<file path="src/rtl/mem_stage_pkg.sv">
// mem_stage_pkg: FSM state encoding, MemSize codes and lane helpers
// shared by mem_stage and load_align. No ports.
package mem_stage_pkg;

  typedef enum logic [1:0] {
    S_IDLE = 2'b00,
    S_REQ  = 2'b01,
    S_DONE = 2'b10
  } state_t;

  typedef enum logic [1:0] {
    SZ_WORD = 2'b00,
    SZ_HALF = 2'b01,
    SZ_BYTE = 2'b10,
    SZ_RSVD = 2'b11
  } mem_size_t;

  function automatic logic [3:0] byte_en(
    input logic [1:0] size,
    input logic [1:0] a
  );
    unique case (size)
      SZ_HALF: byte_en = a[1] ? 4'b1100 : 4'b0011;
      SZ_BYTE: byte_en = 4'b0001 << a;
      default: byte_en = 4'b1111;
    endcase
  endfunction

  function automatic logic misaligned(
    input logic [1:0] size,
    input logic [1:0] a
  );
    unique case (size)
      SZ_HALF: misaligned = a[0];
      SZ_BYTE: misaligned = 1'b0;
      default: misaligned = (a != 2'b00);
    endcase
  endfunction

  function automatic logic [31:0] store_data(
    input logic [1:0]  size,
    input logic [31:0] d
  );
    unique case (size)
      SZ_HALF: store_data = {2{d[15:0]}};
      SZ_BYTE: store_data = {4{d[7:0]}};
      default: store_data = d;
    endcase
  endfunction

endpackage

</file>
<file path="src/rtl/load_align.sv">
// load_align: picks the addressed lane of a read word and extends it.
// Ports: rdata, addr_lo, size, is_signed in; data out (combinational).
module load_align
  import mem_stage_pkg::*;
(
  input  logic [31:0] rdata,
  input  logic [1:0]  addr_lo,
  input  logic [1:0]  size,
  input  logic        is_signed,
  output logic [31:0] data
);

  logic [7:0]  b;
  logic [15:0] h;

  always_comb begin
    b = rdata[7:0];
    unique case (addr_lo)
      2'd0: b = rdata[7:0];
      2'd1: b = rdata[15:8];
      2'd2: b = rdata[23:16];
      2'd3: b = rdata[31:24];
    endcase
    h = addr_lo[1] ? rdata[31:16] : rdata[15:0];
    unique case (size)
      SZ_BYTE: data = {{24{is_signed & b[7]}}, b};
      SZ_HALF: data = {{16{is_signed & h[15]}}, h};
      default: data = rdata;
    endcase
  end

endmodule

</file>
<file path="src/rtl/mem_stage.sv">
// mem_stage: MEM pipeline stage with IDLE/REQ/DONE data-memory FSM.
// Ports: EX/MEM inputs, DMem bus, MEM/WB outputs, Stall/AlignErr/BusErr.
// Optional REQ timeout with BusErr_out: define MEM_TIMEOUT_EN.
module mem_stage
  import mem_stage_pkg::*;
#(
  parameter int TIMEOUT_CYCLES = 255
) (
  input  logic        Clk_in,
  input  logic        Rst,
  input  logic        Valid_in,
  input  logic        MemRead_in,
  input  logic        MemWrite_in,
  input  logic [1:0]  MemSize_in,
  input  logic        MemSigned_in,
  input  logic [31:0] ALUResult_in,
  input  logic [31:0] WriteData_in,
  input  logic        RegWrite_in,
  input  logic        MemtoReg_in,
  input  logic        JR_in,
  input  logic        j_and_jal_in,
  input  logic [4:0]  mux2_result_in,
  output logic        DMemReq,
  output logic        DMemWe,
  output logic [31:0] DMemAddr,
  output logic [3:0]  DMemBe,
  output logic [31:0] DMemWData,
  input  logic [31:0] DMemRData,
  input  logic        DMemAck,
  output logic [31:0] ReadData_out,
  output logic [31:0] ALUResult_out,
  output logic        RegWrite_out,
  output logic        MemtoReg_out,
  output logic        JR_out,
  output logic        j_and_jal_out,
  output logic [4:0]  mux2_result_out,
  output logic        Stall_out,
  output logic        AlignErr_out,
  output logic        BusErr_out
);

  state_t      state;
  logic        req_q;
  logic        bus_err_q;
  logic [31:0] rdata_q;
  logic [31:0] load_data;
  logic        mem_op;
  logic        mis;
  logic        start;
  logic        to_hit;

  assign mem_op = Valid_in & (MemRead_in | MemWrite_in);
  assign mis    = misaligned(MemSize_in, ALUResult_in[1:0]);
  assign start  = mem_op & ~mis;

`ifdef MEM_TIMEOUT_EN
  localparam int CW = $clog2(TIMEOUT_CYCLES + 1);
  logic [CW-1:0] to_cnt;

  assign to_hit = (to_cnt == CW'(TIMEOUT_CYCLES - 1));

  always_ff @(posedge Clk_in or negedge Rst) begin
    if (!Rst)
      to_cnt <= '0;
    else if (state == S_REQ && !DMemAck && !to_hit)
      to_cnt <= to_cnt + 1'b1;
    else
      to_cnt <= '0;
  end
`else
  // REQ waits for the ack forever in this build
  assign to_hit = (TIMEOUT_CYCLES < 0);
`endif

  always_ff @(posedge Clk_in or negedge Rst) begin
    if (!Rst) begin
      state     <= S_IDLE;
      req_q     <= 1'b0;
      rdata_q   <= '0;
      bus_err_q <= 1'b0;
    end else begin
      bus_err_q <= 1'b0;
      unique case (state)
        S_IDLE: begin
          if (start) begin
            state <= S_REQ;
            req_q <= 1'b1;
          end
        end
        S_REQ: begin
          if (DMemAck) begin
            rdata_q <= DMemRData;
            req_q   <= 1'b0;
            state   <= S_DONE;
          end else if (to_hit) begin
            req_q     <= 1'b0;
            bus_err_q <= 1'b1;
            state     <= S_DONE;
          end
        end
        S_DONE:  state <= S_IDLE;
        default: state <= S_IDLE;
      endcase
    end
  end

  load_align u_align (
    .rdata     (rdata_q),
    .addr_lo   (ALUResult_in[1:0]),
    .size      (MemSize_in),
    .is_signed (MemSigned_in),
    .data      (load_data)
  );

  assign DMemReq   = req_q;
  assign DMemWe    = req_q & MemWrite_in;
  assign DMemAddr  = {ALUResult_in[31:2], 2'b00};
  assign DMemBe    = byte_en(MemSize_in, ALUResult_in[1:0]);
  assign DMemWData = store_data(MemSize_in, WriteData_in);

  // stall starts in the issuing cycle, before the FSM leaves IDLE
  assign Stall_out = (state == S_IDLE && start) || (state == S_REQ);

  assign AlignErr_out = mem_op & mis;
  assign BusErr_out   = bus_err_q;

  assign ReadData_out    = bus_err_q ? 32'h0 : load_data;
  assign ALUResult_out   = ALUResult_in;
  assign RegWrite_out    = Valid_in & RegWrite_in
                         & ~AlignErr_out & ~bus_err_q;
  assign MemtoReg_out    = MemtoReg_in;
  assign JR_out          = JR_in;
  assign j_and_jal_out   = j_and_jal_in;
  assign mux2_result_out = mux2_result_in;

endmodule

</file>
<file path="config.mk">
export PLATFORM = ihp-sg13g2
export DESIGN_NAME = mem_stage
export DESIGN_NICKNAME = d
export VERILOG_FILES = /design/src/rtl/mem_stage_pkg.sv /design/src/rtl/load_align.sv /design/src/rtl/mem_stage.sv
export SDC_FILE = /design/constraint.sdc
export NUM_CORES = 1
export LEC_CHECK = 0
export ABC_AREA = 1
export BUFFER_PORTS_ARGS = -buffer_cell sg13g2_buf_4
export CAP_MARGIN = 20
export CELL_PAD_IN_SITES_DETAIL_PLACEMENT = 1
export CELL_PAD_IN_SITES_GLOBAL_PLACEMENT = 1
export CORE_AREA = 25 25 153 156
export DETAILED_ROUTE_END_ITERATION = 8
export DIE_AREA = 0 0 178 181
export HOLD_SLACK_MARGIN = 0.12
export PLACE_DENSITY = 0.84
export RECOVER_POWER = 100
export SETUP_SLACK_MARGIN = 0.05
export SYNTH_ARGS = -nofsm -noshare
export SYNTH_HDL_FRONTEND = slang
export SYNTH_SLANG_ARGS = --single-unit
</file>
<file path="constraint.sdc">
create_clock -name Clk_in -period 1.4 [get_ports Clk_in]
set_input_delay 0.21 -clock Clk_in [delete_from_list [all_inputs] [get_ports Clk_in]]
set_output_delay 0.21 -clock Clk_in [all_outputs]
set_load 0.02 [all_outputs]
</file>
Word-level counts from Yosys, hierarchy flattened
Cells that the tools add are included.

Equal/unequal tests: 8. Shift operators: 1. Muxes and demuxes: 13. Bitwise operators: 11. Reduce and logical (&&, ||, !) cells: 9.

Operator list (count): $pmux 32 s2 (2); $pmux 8 s4 (1); $mux 16 (1); $and 1x1->1 (8); $pmux 4 s2 (1); $eq 2x1->1 const B (3); $eq 2x2->1 const B (3); $logic_not 2->1 (2); $mux 2 (2); $mux 4 (1); $ne 2x2->1 const B (2); $pmux 1 s2 (2); $pmux 2 s2 (1); $reduce_and 2->1 (2); $reduce_bool 2->1 (2); $shl 1x2->4 const A (1); $reduce_and 3->1 (1); $mux 1 (2); $not 1->1 (2); $logic_and 1x1->1 (1); $logic_or 1x1->1 (1); $or 1x1->1 (1).

Register bits after elaboration: 35. Word-level logic and storage cells: 45.

Depth between registers and ports, before layout
Word-level depth: 6. Mapped depth: 9. Mapped depth without buffers: 8.

Modules after synthesis
From an unflattened synthesis, not the netlist that was laid out.

Cell total of the unflattened synthesis: 364. Area, all modules: 5014.4 um^2.

By module, submodules not included: mem_stage (instances 1, cells an instance 234, area an instance 3817.2 um^2, sequential area each 1714.6 um^2); load_align (instances 1, cells an instance 130, area an instance 1197.2 um^2, sequential area each 0.0 um^2).

Worst setup path after synthesis
OpenSTA, ideal clock, no wires.

Path type: input to output. From: in MemSize_in[1]. To: out RegWrite_out. Arrival: 821 ps. Slack: 369 ps. Cell stages on the path: 7. Path buffers: 1. Cell sequence: inv_4 > nor2_2 > buf_8 > nor2_1 > o21ai_1 > nor2_1 > nor2_1.

Longest elaborated chain between the ends: 5. Elaborated cells on any way between the ends: 6. Classes of those cells: 2 x eq/ne; 1 x mux; 3 x bitwise.

Ends and longest elaborated chain: from (decl) (RTL line mem_stage.sv:14) `input logic [1:0] MemSize_in,`; $eq 2x2->1 or $eq 2x1->1 (tied branches) (RTL line mem_stage_pkg.sv:33) `unique case (size)`; $pmux 1 s2 (*) (RTL line mem_stage_pkg.sv:33); $and 1x1->1 (*) (RTL line mem_stage.sv:124) `assign AlignErr_out = mem_op & mis;`; via AlignErr_out (RTL line mem_stage.sv:38) `output logic AlignErr_out,`; $not 1->1 (*) (RTL line mem_stage.sv:130) `& ~AlignErr_out & ~bus_err_q;`; $and 1x1->1 (*) (RTL line mem_stage.sv:130); to (decl) (RTL line mem_stage.sv:32) `output logic RegWrite_out,`.

The timed path passes the listed nets; every way through them passes the cells marked *.

Worst setup path in the final report
From: in MemSize_in[1]. To: out DMemWData[8].

Longest elaborated chain between the ends: 2. Elaborated cells on any way between the ends: 3. Classes of those cells: 2 x eq/ne; 1 x mux.

Ends and longest elaborated chain: $eq 2x2->1 or $eq 2x1->1 (tied branches) (RTL line mem_stage_pkg.sv:44) `unique case (size)`; $pmux 32 s2 (*) (RTL line mem_stage_pkg.sv:44); to (decl) (RTL line mem_stage.sv:27) `output logic [31:0] DMemWData,`.

Mark *: on every way between the ends. The rest lies on a longest branch, timed or not.

==> flow_summary_export.csv <==
group,metric,value,unit
outcome,status,"finished clean",
drt,postRouteAntennaNets,0,
drt,wl_metal2,8.207,mm
power,peakVddDrop,0.006268,V
cts,clockBufferDepth,2,
timing,final-hold-violation-count,0,
setup_path,path_depth,8,
logic_synthesis,netlist_area,4832,um2
cells_and_area,layout-drive-gt1-share,0.3825,
global_route,antenna_found_initial,0,
logic_synthesis,synth_compound_area_frac,0.06636,
logic_synthesis,yosysSeqAreaShare,0.3549,
timing,slew_viol_final,0,
global_route,grt_start_max_net_pins,9,
cts,cts_root_buf,"buf_4",
cts,cts_buffers,9,
timing,finalClockSkew,4.482,ps
setup_path,crit_path_max_incr_delay,180,ps
timing,fin_hold_ws,170.2,ps
die,num_rows,34,
power,p_clk_frac,0.110,
die,die_area,32220,um2
timing,fin_crit_sh,0.9339,
cts,clk_latency,230,ps
setup_path,rrSetupSlack,280,ps
setup_path,arrival,1100,ps
place,hpwlAfterDp,14.23,mm
logic_synthesis,muxShareOfSynthArea,0.1465,
cts,h-tree-depth,3,
setup_path,crit_family,"buffers and inverters",
setup_path,slowest_stage,"buf_1",
global_route,grt_pass1_vias,2790,
hold_path,hold_class,"in2reg",
setup_path,r2r-start,"state[0]$_DFFE_PN0P_",
setup_path,critPathCapture,"DMemWData[8]",
cells_and_area,fillers,1206,
drt,post-route-drc-count,0,
drt,metal4_length,411,um
logic_synthesis,syn_inst,364,
setup_path,timing.rr.end,"rdata_q[15]$_DFFE_PN0P_",
timing,rsz0062_at_grt,"yes",
place,place_congestion,0.6091,
logic_synthesis,synth-simple-area-share,0.2313,
drt,drt_wl_total,16.22,mm
logic_synthesis,ys_ff_latch,35,
setup_path,ff2ff_path_depth,7,
power,p_sw,1.266,mW
timing,max_freq,0.7648,GHz
setup_path,required,1190,ps
setup_path,crit_type,"in2out",
logic_synthesis,synth_comb_area_leader,"simple AND/OR/NAND/NOR gates",
die,tapcell.inserted,0,
setup_path,cp_num_buf_inv,5,
die,die_w,178,um
setup_path,cp_cell_sequence,"buf_4, inv_4, nor2_2, buf_1, buf_1, nand2_1, o21ai_1, buf_4",
setup_path,cp-start-kind,"input pin",
logic_synthesis,synth_cell_types,22,
cells_and_area,areaGrowthSynthToFinish,39.62,%
place,port_buffers,150,
power,p_comb_frac,0.401,
place,preCtsSetupSlack,48.39,ps
cells_and_area,multiInputGateArea,2175,um2
cells_and_area,ff_latch_area,1720,um2
setup_path,crit_path_end_kind,"primary output",
timing,drv_fanout,0,
drt,drt_iter0_drc,153,
die,ios,260,
timing,slew_headroom,0.9073,
global_route,grt_first_pass_wirelength,22.59,mm
cts,cts_tree,"built",
setup_path,cp-startpoint,"MemSize_in[1]",
setup_path,crit_path_max_fanout,8,
timing,timing.final.crit_period,1307,ps
logic_synthesis,synth_area_per_cell,13.27,um2
global_route,grt.total_usage,0.06553,
power,p_int,3.103,mW
global_route,globalRouteOverflowTotal,0,
cts,clk_pin_slew,40,ps
power,leakagePower,605.6,nW
power,cellPowerDensity,647.6,nW/um2
power,swShare,0.2897,
drt,viasPerCell,5.376,
cells_and_area,fin_nets,592,
timing,tightest_slew,232.3,ps
timing,finalSetupViolations,0,
cells_and_area,antennaDiodeCount,0,
die,start_util,0.2956,
die,design.core.area,16350,um2
power,seqPwrFrac,0.489,
logic_synthesis,synthesis.yosys.warnings,1,
die,die_h,181,um
timing,worst_slack,92.54,ps
cts,clock-sinks,35,
timing,tns,0,ps
drt,wl_metal3,7.602,mm
drt,num_vias,2586,
drt,wl_per_cell,33.72,um
drt,dr.pass1.iters,4,
logic_synthesis,synthXorXnorAreaFrac,0,
run,cap_violations,0,
==> placed cells by master, fill, tap and decap left out, drive strengths merged <==
cell type    count
nor3             1
o21ai           12
mux2            39
nand2b          14
nor2b            2
a21o             1
inv             29
a21oi            4
nor2            17
tielo            3
nand3           37
dlygate4sd3      1
nand2           66
buf            205
a22oi           15
dfrbpq          35
==> repair_timing <==
item | 4_1_cts | 5_1_grt
endpoints found under the setup margin | 19 | 33
hold buffers | 0 | 1
hold endpoints to repair | 0 | 1
resized for setup | 9 | 13
pin swaps | 0 | 3
setup buffers | 2 | 7
==> registers in the layout, indices dropped and copies added (netlist names) <==
signal,count
rdata_q,32
state,2
DMemReq,1
==> worst register-to-register path, stage delays in order, from the launching register on <==
cell and delay (ps):
dfrbpq_1 180, inv_1 40, nor2_1 110, nand2_1 240, buf_1 210, buf_1 120, nor2_1 70, a21oi_1 40
==> logic make-up (layout without fill, tap and decap cells) <==
kind of cell / Yosys count / in the layout
muxes: 39 / 39
DFF: 35 / 35
AOI/OAI and AO/OA: 32 / 32
other: 1 / 3
and+or+nand+nor: 137 / 137
buffers and inverters: 120 / 235
==> routing by layer <==
metal,global-route usage,share of wire
Metal5,0,0
Metal4,0.006057,0.025
Metal3,0.1069,0.47
Metal2,0.1543,0.51
==> final cells by class <==
type / instances / area share
timing repair buffer: 197 / 0.3741
inverter: 24 / 0.02179
multi-input combinational: 208 / 0.3225
clock buffer: 9 / 0.01937
clock inverter: 5 / 0.004034
tie: 3 / 0.003228
sequential: 35 / 0.2550
==> power groups by stage <==
stage                     registers (mW)  clock network, mW  logic, mW
after CTS                           2.15              0.494       1.72
after global routing                2.19              0.531       1.89
final                               2.14              0.481       1.75
after global placement              2.13                  0       1.67
after floorplan                     2.06                  0      0.989
after detailed placement            2.16                  0       1.70
==> metrics by stage <==
step                std cells  power [mW]    util  instance area (um2)
CTS                       473       4.364  0.4089                 6684
global placement          457       3.804  0.3963                 6479
detailed placement        457       3.858  0.3963                 6479
global route              481       4.606  0.4127                 6746
finish                    481       4.369  0.4127                 6746
floorplan                 366       3.053       -                 4846
==> synth_stat cells <==
master     n  area [um2]
a21o_1     1       12.70
a21oi_1    4       36.29
a22oi_1   15       162.7
buf_1     83       602.4
buf_2      3       27.22
buf_4      5       72.58
buf_8      5       117.9
dfrbpq_1  35        1715
inv_1     19       103.4
inv_2      4       29.03
inv_4      1       10.89
mux2_1    39       707.6
nand2_1   64       464.5
nand2_2    2       21.77
nand2b_1  14       127.0
nand3_1   37       335.7
nor2_1    12       87.09
nor2_2     5       54.43
nor2b_1    2       18.14
nor3_1     1       9.072
o21ai_1   12       108.9
tielo      1       7.258
==> how the worst min path moves through the flow <==
stage	startpoint	endpoint	slack, ps	cells past startpoint
finish	DMemRData[31]	rdata_q[31]$_DFFE_PN0P_	170	2
CTS	DMemAck	state[0]$_DFFE_PN0P_	130	2
detailed placement	rdata_q[7]$_DFFE_PN0P_	rdata_q[7]$_DFFE_PN0P_	310	2
floorplan	rdata_q[7]$_DFFE_PN0P_	rdata_q[7]$_DFFE_PN0P_	280	2
global route	DMemRData[22]	rdata_q[22]$_DFFE_PN0P_	140	2
global placement	DMemReq$_DFFE_PN0P_	DMemReq$_DFFE_PN0P_	300	2
No activity file was read; power rests on OpenSTA's default activity.
